File: src/rtl/timer0_csr.sv
// Timer0 CSR block: LiteX-style down-counting timer behind a Wishbone secondary port.
// One-cycle ack handshake, latched counter readback and a level zero-event interrupt.
module timer0_csr #(
  parameter int unsigned COUNTER_WIDTH = 32
) (
  input  logic        clk,
  input  logic        rst,
  input  logic        cyc,
  input  logic        stb,
  input  logic        we,
  input  logic [2:0]  addr,
  input  logic [31:0] dat_o_p,
  output logic [31:0] dat_o_s,
  output logic        ack,
  output logic        interrupt
);

  localparam int unsigned CW = COUNTER_WIDTH;
  localparam int unsigned DW = 32;

  localparam logic [2:0] IDX_LOAD    = 3'd0;
  localparam logic [2:0] IDX_RELOAD  = 3'd1;
  localparam logic [2:0] IDX_EN      = 3'd2;
  localparam logic [2:0] IDX_UPDATE  = 3'd3;
  localparam logic [2:0] IDX_VALUE   = 3'd4;
  localparam logic [2:0] IDX_STATUS  = 3'd5;
  localparam logic [2:0] IDX_PENDING = 3'd6;
  localparam logic [2:0] IDX_ENABLE  = 3'd7;

  typedef enum logic {
    IDLE = 1'b0,
    ACK  = 1'b1
  } state_t;

  state_t state;
  state_t state_nxt;

  logic [CW-1:0] load;
  logic [CW-1:0] reload;
  logic [CW-1:0] value;
  logic [CW-1:0] cnt;
  logic          en;
  logic          ev_pending;
  logic          ev_enable;
  logic          zero;
  logic          zero_d;
  logic          wr;

  // Ack FSM state register
  always_ff @(posedge clk or posedge rst) begin
    if (rst) begin
      state <= IDLE;
    end else begin
      state <= state_nxt;
    end
  end

  // Ack FSM: accept in IDLE, ack for one cycle, always return to IDLE
  always_comb begin
    state_nxt = state;
    ack       = 1'b0;
    case (state)
      IDLE: begin
        if (cyc && stb) begin
          state_nxt = ACK;
        end
      end
      ACK: begin
        ack       = 1'b1;
        state_nxt = IDLE;
      end
      default: begin
        state_nxt = IDLE;
      end
    endcase
  end

  assign wr   = cyc & stb & we & (state == IDLE);
  assign zero = (cnt == '0);

  // Software-writable registers
  always_ff @(posedge clk or posedge rst) begin
    if (rst) begin
      load      <= '0;
      reload    <= '0;
      en        <= 1'b0;
      ev_enable <= 1'b0;
    end else if (wr) begin
      case (addr)
        IDX_LOAD:   load      <= CW'(dat_o_p);
        IDX_RELOAD: reload    <= CW'(dat_o_p);
        IDX_EN:     en        <= dat_o_p[0];
        IDX_ENABLE: ev_enable <= dat_o_p[0];
        default: ;
      endcase
    end
  end

  // Down counter; zero is absorbed by the reload branch so it never wraps
  always_ff @(posedge clk or posedge rst) begin
    if (rst) begin
      cnt <= '0;
    end else if (!en) begin
      cnt <= load;
    end else if (zero) begin
      cnt <= reload;
    end else begin
      cnt <= cnt - CW'(1);
    end
  end

  // Snapshot of the counter taken on an update_value strobe
  always_ff @(posedge clk or posedge rst) begin
    if (rst) begin
      value <= '0;
    end else if (wr && (addr == IDX_UPDATE)) begin
      value <= cnt;
    end
  end

  // Rising-edge zero detector; zero_d starts high so reset itself is not an event
  always_ff @(posedge clk or posedge rst) begin
    if (rst) begin
      zero_d     <= 1'b1;
      ev_pending <= 1'b0;
    end else begin
      zero_d <= zero;
      if (zero && !zero_d) begin
        ev_pending <= 1'b1;
      end else if (wr && (addr == IDX_PENDING) && dat_o_p[0]) begin
        ev_pending <= 1'b0;
      end
    end
  end

  // Read mux, zero-extended to the bus width
  always_comb begin
    dat_o_s = '0;
    case (addr)
      IDX_LOAD:    dat_o_s = DW'(load);
      IDX_RELOAD:  dat_o_s = DW'(reload);
      IDX_EN:      dat_o_s = DW'(en);
      IDX_UPDATE:  dat_o_s = '0;
      IDX_VALUE:   dat_o_s = DW'(value);
      IDX_STATUS:  dat_o_s = DW'(zero);
      IDX_PENDING: dat_o_s = DW'(ev_pending);
      IDX_ENABLE:  dat_o_s = DW'(ev_enable);
      default:     dat_o_s = '0;
    endcase
  end

  assign interrupt = ev_pending & ev_enable;

endmodule

File: config.mk
export PLATFORM = asap7
export DESIGN_NAME = timer0_csr
export DESIGN_NICKNAME = d
export VERILOG_FILES = /design/src/rtl/timer0_csr.sv
export SDC_FILE = /design/constraint.sdc
export NUM_CORES = 1
export LEC_CHECK = 0
export ABC_CLOCK_PERIOD_IN_PS = 540
export BUFFER_PORTS_ARGS = -buffer_cell BUFx2_ASAP7_75t_R
export CORE_UTILIZATION = 34
export CORNER = BC
export CTS_CLUSTER_DIAMETER = 15
export DETAILED_ROUTE_END_ITERATION = 8
export GPL_TIMING_DRIVEN = 0
export RECOVER_POWER = 50
export SLEW_MARGIN = 10
export SYNTH_ARGS = -nofsm -noshare
export SYNTH_HDL_FRONTEND = slang
export SYNTH_SLANG_ARGS = --single-unit
File: constraint.sdc
# times in ps, capacitances in fF
create_clock -name clk -period 540 [get_ports clk]
set_input_delay 135 -clock clk [delete_from_list [all_inputs] [get_ports clk]]
set_output_delay 135 -clock clk [all_outputs]
set_load 2 [all_outputs]
==> results of run 1 <==
==> cell families (layout without fill, tap and decap cells) <==
kind of cell	count (synthesis)	count (layout)	synth area share, %
AOI/OAI and AO/OA	234	234	23.5
other	1	133	0.0396
buffers and inverters	112	218	6.23
and+or+nand+nor	256	256	21.2
DFF	133	133	45.6
xor gates and xnor gates	23	23	3.34
==> routing by layer <==
layer / share of wire [%] / up-vias / GRT usage [%] / wire length (um)
M6: 0 / 0 / 0 / 0
M3: 46 / 512 / 15.9 / 1300
M1: - / 2935 / - / -
M7: 0 / - / 0 / 0
M5: 2.0 / 0 / 1.88 / 57
M2: 43 / 4755 / 21.5 / 1200
M4: 8.6 / 58 / 2.20 / 242
==> report_power, final <==
part	leakage (uW)	total (uW)	switching, uW	internal, uW
Combinational	0.0494	427	174	253
Sequential	0.0167	625	125	500
Clock	0.00490	409	163	246
Total	0.0709	1460	462	999
==> flip-flops by register name (all words and copies together) (netlist names) <==
signal	count
cnt	32
load	32
reload	32
value	32
en	1
ev_enable	1
ev_pending	1
state	1
zero_d	1
==> through the flow <==
stage | TNS [ps] | total power, uW | hold slack [ps] | setup WS [ps]
final | 0 | 1460 | 39.0 | 104
after global routing | 0 | 1500 | 40.3 | 95.0
after floorplan | 0 | 992 | 37.2 | 59.0
after detailed placement | 0 | 1060 | 39.1 | 119
after CTS | 0 | 1460 | 39.4 | 119
after global placement | -66.8 | 1060 | 38.7 | -66.8
==> worst max path at each step <==
stage               startpoint     endpoint  slack [ps]  cells past startpoint
finish                  cnt[0]   dat_o_s[0]         104                      8
global route            cnt[0]   dat_o_s[0]          95                      8
CTS                    addr[2]  dat_o_s[25]         119                      7
detailed placement     addr[2]  dat_o_s[25]         119                      7
global placement           rst       zero_d         -67                      2
floorplan                  rst       zero_d          59                      1
==> layout make-up <==
class                   instances  area (um^2)
tie cells                     133         5.82
inverters                      57         2.49
multi-input cells             513         53.0
flip-flops and latches        133         50.4
clock buffers                  23         4.59
clock inverters                 9        0.758
fillers                      1676          190
well taps                     132         3.85
repair buffers                 74         5.39
plain buffers                  55         4.17
==> cells in the final DEF, fill, tap and decap left out, drive strengths merged, types with 7 or more instances in the layout <==
cell and count:
AND2 60, BUF 152, DFFASRHQN 133, AND5 7
AO221 8, OA21 95, AND3 50, AND4 26
OAI22 15, AOI21 37, AO21 35, NAND2 97
TIEHI 133, OA211 36, INV 66, XNOR2 19
==> critical path: cells and delay by family, from the launching register on <==
kind,cells,cell delay [ps]
buffers and inverters,3,72
AND/OR/NAND/NOR,3,68
flip-flops,1,61
AO/OA/AOI/OAI,2,33
==> cells in the mapped netlist, types with 4 or more instances <==
cell,number
NAND2x1,97
AND4x1,26
AND2x2,60
AOI21x1,37
OA21x2,95
AO221x2,5
XOR2x2,4
XNOR2x2,19
BUFx3,4
OA211x2,36
INVx1,57
DFFASRHQNx1,133
AND3x1,47
BUFx6f,4
BUFx2,46
AO21x1,33
OAI22x1,15
NOR2x1,4
OR2x2,4
AND5x1,7
==> results.yml, run 1 <==
status:
  status: "finished clean"
clock_network:
  tritoncts: "done"
  clk_latency_ps: 65
  cts_sinks: 133
  htree_levels: 4
  numCtsBuffers: 17
  ctsHoldBuffers: 0
  cts_setup_buffers: 0
  clockBufferDepth: 2
  clockRootBuffer: "BUFx4"
  clk_pin_slew_ps: 12
  ctsResizeCount: 0
routing:
  routedWlPerCell_um: 2.48
  via_count: 8260
  routed_wl_um: 2800
  remaining_drc_errors: 0
  drtIter0Drc: 183
  drtAntennaViolNets: 0
  first_pass_iters: 4
  viasPerCell: 7.32
logic_synthesis:
  synthCells: 759
  yosysUniqueCellTypes: 35
  synth_seq_cells: 133
  synth_ff_type: "DFFASRHQNx1"
  avgSynthCellArea_um2: 0.146
  netlist_area_um2: 110
  yosys.area.top_type_share_pct: 45.6
  yosysWarningCount: 1
  synthTopCellsByArea: "DFFASRHQNx1 (46%), OA21x2 (8.8%), NAND2x1 (7.7%)"
  ys_seq_area_share_pct: 45.6
  async_flop_share_pct: 100
  yosysTopAreaCell: "DFFASRHQNx1"
die:
  start_util_pct: 34.5
  fp.dieH_um: 20.0
  num_rows: 66
  ios: 74
  coreArea_um2: 320
  die_w_um: 20.0
  dieArea_um2: 401
placement:
  dpl_cell_area_um2: 126
  place_inst: 1097
  place.port_buffers: 72
  hpwl_um: 2010
  gp_congestion: 0.593
worst_setup_path:
  crit_arrival_ps: 301
  reg2reg_from: "cnt[0]"
  worstPathRequired_ps: 405
  reg2reg_depth: 7
  path_cells: "AND4x1, AND4x1, BUFx2, NAND3x2, BUFx2, OA21x2, OAI22x1, BUFx2"
  critical_path.slowest_cell: "DFFASRHQNx1"
  worstSetupEndpointType: "output port"
  cp_common_cell: "BUFx2"
  regToRegSetupSlack_ps: 281
  crit_type: "reg2out"
  r2r_end: "cnt[30]"
  critPathLaunchType: "register"
  max_stage_delay_ps: 61
  crit_fanout: 10
layout:
  fin_cells: 1129
  fin_util_pct: 40.7
  fin_area_um2: 130
  diodes: 0
  syn2layout_area_growth_pct: 18.1
  fin_nets: 1024
  drive_gt1_share_pct: 39.2
grt:
  grt_pass1_wl_um: 4190
  grt_max_degree: 52
  grt_usage_pct: 8.45
  globalRouteOverflowTotal: 0
  grt_pass1_vias: 7257
timing:
  worst_slew_pin_slew_ps: 235
  rsz0062_at_grt: "no"
  finalCritPeriodShare_pct: 80.8
  finalMaxSlewViolations: 0
  fmax_ghz: 2.29
  fin_worst_skew_ps: 5.36
  period_needed_ps: 436
  setup_violations: 0
  maxSlewHeadroom_pct: 26.5
  hold_viol: 0
worst_hold_path:
  min_to: "cnt[12]"
  min_path_cells: 1
  hold_path.class: "reg2reg"
  min_from: "load[12]"
flow_run:
  max_cap_violations: 0
power_and_ir_drop:
  worst_ir_drop_vdd_mv: 3.33
  total_leakage_power_uw: 0.0709
  cellPowerDensity_mw_per_mm2: 11200
Note: power is estimated with default switching activity, not from simulation.
==> run 2, diff against run 1 <==
--- a/config.mk
+++ b/config.mk
@@ -5,7 +5,8 @@
 export SDC_FILE = /design/constraint.sdc
 export NUM_CORES = 1
 export LEC_CHECK = 0
-export ABC_CLOCK_PERIOD_IN_PS = 540
+export ABC_AREA = 1
+export ABC_CLOCK_PERIOD_IN_PS = 390
 export BUFFER_PORTS_ARGS = -buffer_cell BUFx2_ASAP7_75t_R
 export CORE_UTILIZATION = 34
 export CORNER = BC
==> constraint.sdc (replaced) <==
# times in ps, capacitances in fF
create_clock -name clk -period 390 [get_ports clk]
set_input_delay 97.5 -clock clk [delete_from_list [all_inputs] [get_ports clk]]
set_output_delay 97.5 -clock clk [all_outputs]
set_load 2 [all_outputs]
==> run 2 against run 1 <==
Against the previous run: design area up 6.8%; via count is 4.4% higher; first-iteration DRC count is 6.0% lower; global-route usage rose by 0.057 points; synthesized area is 7.6% higher; sequential power grew 9.6%; register-to-register slack worse by 160 ps; largest cell class unchanged; combinational power increased by 27%; core utilization hardly changed; clock-buffer cell count fell by 4; setup slack got worse by 99 ps; clock power grew 29%.
==> results.yml, run 2 <==
clock_network:
  clockBufferDepth: 2
  cts_sinks: 133
  tritoncts: "done"
  clk_latency_ps: 67
  ctsHoldBuffers: 0
  clockRootBuffer: "BUFx4"
  htree_levels: 4
  clk_pin_slew_ps: 13
  numCtsBuffers: 17
logic_synthesis:
  yosysTopAreaCell: "DFFASRHQNx1"
  yosysUniqueCellTypes: 32
  async_flop_share_pct: 100
  synthTopCellsByArea: "DFFASRHQNx1 (42%), NAND2x1 (8.9%), AO21x1 (8.7%)"
  synthCells: 869
  synthTopCellsByCount: "DFFASRHQNx1 (133), NAND2x1 (121), AO21x1 (118)"
  netlist_area_um2: 119
  yosys.area.top_type_share_pct: 42.4
  ys_seq_area_share_pct: 42.4
  synth_seq_cells: 133
  yosysWarningCount: 1
  yosysMostFrequentCell: "DFFASRHQNx1"
  synth_ff_type: "DFFASRHQNx1"
  avgSynthCellArea_um2: 0.137
layout:
  fin_cells: 1246
  diodes: 0
  fin_area_um2: 139
  syn2layout_area_growth_pct: 17.2
  fin_util_pct: 40.7
  drive_gt1_share_pct: 21.3
  fin_nets: 1137
  final_cell_mix: "DFFASRHQNx1 (133), TIEHIx1 (133), NAND2x1 (121)"
  fillers: 1825
worst_setup_path:
  worstPathRequired_ps: 293
  cp-startpoint: "addr[2]"
  crit_type: "in2out"
  crit_fanout: 10
  crit_arrival_ps: 288
  reg2reg_from: "cnt[0]"
  worstSetupEndpointType: "output port"
  critPathLaunchType: "primary input"
timing:
  fin_worst_skew_ps: 8.28
  finalWorstSetupSlack_ps: 4.49
  finalMaxSlewViolations: 0
  fmax_ghz: 2.59
  rsz0062_at_grt: "yes"
  setup_violations: 0
  period_needed_ps: 386
  worst_slew_pin_slew_ps: 258
  maxSlewHeadroom_pct: 19.3
  hold_viol: 0
  finalCritPeriodShare_pct: 98.8
status:
  status: "finished clean"
placement:
  dpl_cell_area_um2: 135
  place.port_buffers: 73
  gp_congestion: 0.572
  place_inst: 1212
  hpwl_um: 2180
  pre_cts_slack_ps: 7.56
worst_hold_path:
  hold_path.class: "reg2reg"
  min_from: "zero_d"
flow_run:
  max_cap_violations: 0
routing:
  wl_m3_um: 1420
  remaining_drc_errors: 0
  m2_length_um: 1220
  viasPerCell: 6.92
  dr_wl_m4_um: 240
  routed_wl_um: 2960
  first_pass_iters: 4
  routedWlPerCell_um: 2.38
  via_count: 8626
  drtIter0Drc: 172
  drtAntennaViolNets: 0
die:
  coreArea_um2: 342
  start_util_pct: 34.8
  fp.dieH_um: 20.7
  dieArea_um2: 428
  die_w_um: 20.7
  num_rows: 68
  ios: 74
grt:
  grt_pass1_wl_um: 4470
  globalRouteOverflowTotal: 0
  grt_usage_pct: 8.51
  grt_pass1_vias: 7793
  grt_max_degree: 51
power_and_ir_drop:
  worst_ir_drop_vdd_mv: 3.39
  total_leakage_power_uw: 0.0666
  total_power_uw: 1760
  cellPowerDensity_mw_per_mm2: 12600
[run 2: cell count changes in the layout (fill, tap and decap cells not counted), sizes merged, moves of 10 or more]
cell,previous run,this run
AND4,26,3
AND3,50,31
OAI22,15,0
OA211,36,0
AOI22,2,34
NAND2,97,127
AND2,60,16
NOR2,4,97
OA21,95,17
OAI21,2,78
XNOR2,19,9
INV,66,104
AO21,35,118
[run 2: what timing repair did]
action / 4_1_cts / 5_1_grt
resized for setup: 0 / 1
setup buffers: 0 / 2
setup endpoints to repair: 0 / 4
[run 2: worst paths after layout]
kind                               to  slack, ps  depth (start not counted)
max                        dat_o_s[8]          4                          9
min                        ev_pending         38                          1
max reg2reg                    cnt[8]        123                          9
min reg2reg                ev_pending         38                          1
max in group asynchronous  reload[18]        138                          3
min in group asynchronous    load[30]         98                          2
[run 2: per-layer routing]
layer  part of all wire (%)  vias to the layer above  global-route usage, %
M1                        -                     3162                      -
M2                       41                     4892                   21.1
M3                       48                      503                   16.7
M4                      8.1                       69                   1.83
M5                      2.8                        0                   2.00
M6                        0                        0                      0
M7                        0                        -                      0
[run 2: cell families after synthesis]
group	share of synthesized area (%)
AOI/OAI and AO/OA	25.2
xor gates and xnor gates	1.75
buffers and inverters	7.52
DFF	42.4
other	0.0368
and+or+nand+nor	23.1
[run 2: layout make-up]
cell class | count | area [um^2] | area share, %
Inverter | 92 | 4.04 | 2.90
Tie cell | 133 | 5.82 | 4.17
Tap cell | 136 | 3.97 | 2.85
Timing Repair Buffer | 77 | 5.64 | 4.05
Sequential cell | 133 | 50.4 | 36.2
Buffer | 59 | 4.88 | 3.50
Clock inverter | 13 | 1.40 | 1.00
Multi-Input combinational cell | 584 | 59.5 | 42.7
Clock buffer | 19 | 3.72 | 2.67
[run 2: critical path, cell delays in order]
cell and delay [ps]:
BUFx2 12, BUFx2 23, OR3x1 26, INVx1 11, BUFx2 28, BUFx2 38
NAND2x1 12, AOI22x1 13, BUFx2 18
[run 2: per-stage QoR]
stage | setup TNS [ps] | hold WS (ps)
floorplan | 0 | 37.4
global placement | 0 | 39.7
detailed placement | 0 | 39.5
CTS | 0 | 38.7
global route | -5.47 | 39.5
finish | 0 | 37.6
[run 2: power breakdown]
part | total (uW) | internal (uW) | switching [uW] | leakage [uW]
clock network | 529 | 288 | 241 | 0.00442
logic | 542 | 226 | 317 | 0.0467
registers | 685 | 588 | 97.1 | 0.0154
total | 1760 | 1100 | 655 | 0.0666
==> run 3, diff against run 2 <==
--- a/config.mk
+++ b/config.mk
@@ -8,11 +8,14 @@
 export ABC_AREA = 1
 export ABC_CLOCK_PERIOD_IN_PS = 390
 export BUFFER_PORTS_ARGS = -buffer_cell BUFx2_ASAP7_75t_R
+export CELL_PAD_IN_SITES_DETAIL_PLACEMENT = 0
+export CELL_PAD_IN_SITES_GLOBAL_PLACEMENT = 1
 export CORE_UTILIZATION = 34
 export CORNER = BC
 export CTS_CLUSTER_DIAMETER = 15
 export DETAILED_ROUTE_END_ITERATION = 8
 export GPL_TIMING_DRIVEN = 0
+export PLACE_DENSITY_LB_ADDON = 0.1
 export RECOVER_POWER = 50
 export SLEW_MARGIN = 10
 export SYNTH_ARGS = -nofsm -noshare
==> run 3 against run 2 <==
Against the previous run: global-route usage increased by 0.67 points; critical path depth stayed put; setup slack improved by 2.9 ps; largest power group unchanged; non-clock buffer count increased by 15; clock-buffer cell count up 8; critical endpoint is now dat_o_s[30]; highest routed layer unchanged; clock skew decreased by 3.5 ps; first-iteration DRC count down 7.6%; combinational power is 5.0% higher.
==> results.yml, run 3 (same netlist as run 2, synthesis figures left out) <==
status:
  status: "finished clean"
die:
  ios: 74
  dieArea_um2: 428
  die_w_um: 20.7
  start_util_pct: 34.8
  num_rows: 68
  coreArea_um2: 342
  fp.dieH_um: 20.7
timing:
  finalCritPeriodShare_pct: 98.1
  rsz0062_at_grt: "yes"
  period_needed_ps: 383
  setup_violations: 0
  fmax_ghz: 2.61
  fin_worst_skew_ps: 4.77
  maxSlewHeadroom_pct: 41.9
  worst_slew_pin_slew_ps: 186
  worst_hold_slack_ps: 40.3
  finalMaxSlewViolations: 0
  hold_viol: 0
clock_network:
  clk_latency_ps: 64
  htree_levels: 4
  clockRootBuffer: "BUFx4"
  cts_sinks: 133
  clockBufferDepth: 2
  clk_pin_slew_ps: 11
  numCtsBuffers: 17
  tritoncts: "done"
worst_setup_path:
  worstPathRequired_ps: 293
  crit_arrival_ps: 285
  cp-startpoint: "addr[2]"
  critPathLaunchType: "primary input"
  crit_fanout: 10
  crit_type: "in2out"
  reg2reg_depth: 9
  reg2reg_from: "cnt[0]"
  worstSetupEndpointType: "output port"
power_and_ir_drop:
  cellPowerDensity_mw_per_mm2: 13000
  total_leakage_power_uw: 0.0687
  worst_ir_drop_vdd_mv: 3.74
  p_sw_share_pct: 34.7
  p_seq_share_pct: 37.1
  power_switching_uw: 636
  combPwrFrac_pct: 31.1
  p_clk_share_pct: 31.9
  power.internal_uw: 1200
layout:
  drive_gt1_share_pct: 22.4
  final_cell_mix: "DFFASRHQNx1 (133), TIEHIx1 (133), NAND2x1 (121)"
  fillers: 1923
  syn2layout_area_growth_pct: 18.7
  fin_nets: 1152
  diodes: 0
  fin_area_um2: 141
  fin_cells: 1261
routing:
  first_pass_iters: 3
  viasPerCell: 6.94
  via_count: 8749
  routed_wl_um: 3210
  drtAntennaViolNets: 0
  drtIter0Drc: 159
  remaining_drc_errors: 0
  routedWlPerCell_um: 2.54
grt:
  grt_pass1_wl_um: 4710
  globalRouteOverflowTotal: 0
  grt_usage_pct: 9.18
  grt_pass1_vias: 7817
  grt_max_degree: 45
placement:
  place.port_buffers: 73
  gp_congestion: 0.573
  hpwl_um: 2310
  dpl_cell_area_um2: 135
  place_inst: 1213
flow_run:
  max_cap_violations: 0
worst_hold_path:
  min_from: "load[0]"
  hold_path.class: "reg2reg"
  min_path_cells: 1
-- run 3: stage by stage --
step                      total power [uW]  setup TNS (ps)  util (%)  setup WS [ps]
after detailed placement              1240               0      39.4           6.11
final                                 1830               0      41.2           7.36
after global routing                  1890         -0.0404      41.2        -0.0404
after CTS                             1830               0      41.1           2.09
after global placement                1240               0      39.2           3.94
after floorplan                       1150               0         -           64.5
-- run 3: critical path, cell delays in order --
cell and delay [ps]:
BUFx2 12, BUFx2 23, OR3x1 26, INVx1 11, BUFx2 26, BUFx2 37
NAND2x1 12, AOI22x1 14, BUFx2 18
-- run 3: power by group through the flow --
stage / logic, uW / registers, uW / clock network, uW
2_1_floorplan: 468 / 683 / 0
3_3_place_gp: 539 / 698 / 0
3_5_place_dp: 546 / 694 / 0
4_1_cts: 550 / 684 / 591
5_1_grt: 598 / 686 / 607
6_report: 569 / 680 / 584
-- run 3: area by class of cell --
cell class              instances  area [um^2]  share of cell area [%]
inverters                      92         4.04                    2.86
tie cells                     133         5.82                    4.12
multi-input cells             584         59.5                    42.2
clock inverters                 5        0.379                   0.269
repair buffers                 92         6.94                    4.92
well taps                     136         3.97                    2.81
plain buffers                  59         4.90                    3.47
flip-flops and latches        133         50.4                    35.7
clock buffers                  27         5.10                    3.62
-- run 3: path summary, 6_finish.rpt --
check                               to  slack [ps]
setup / recovery           dat_o_s[30]           7
hold / removal                  cnt[0]          40
setup reg to reg                cnt[8]         129
hold reg to reg                 cnt[0]          40
max in group asynchronous    value[15]         181
min in group asynchronous        state          76
-- run 3: per-layer routing --
metal | vias to the layer above | wire (um) | global-route usage (%)
M2 | 5127 | 1410 | 22.7
M6 | 0 | 0 | 0
M7 | - | 0 | 0
M5 | 0 | 69 | 2.03
M3 | 363 | 1550 | 18.1
M1 | 3192 | - | -
M4 | 67 | 177 | 1.95
-- run 3: timing repair --
item / 4_1_cts / 5_1_grt
setup endpoints to repair: 1 / 8
resized for setup: 0 / 3
setup buffers: 1 / 15
pin swaps: 0 / 0
hold buffers: 0 / 0
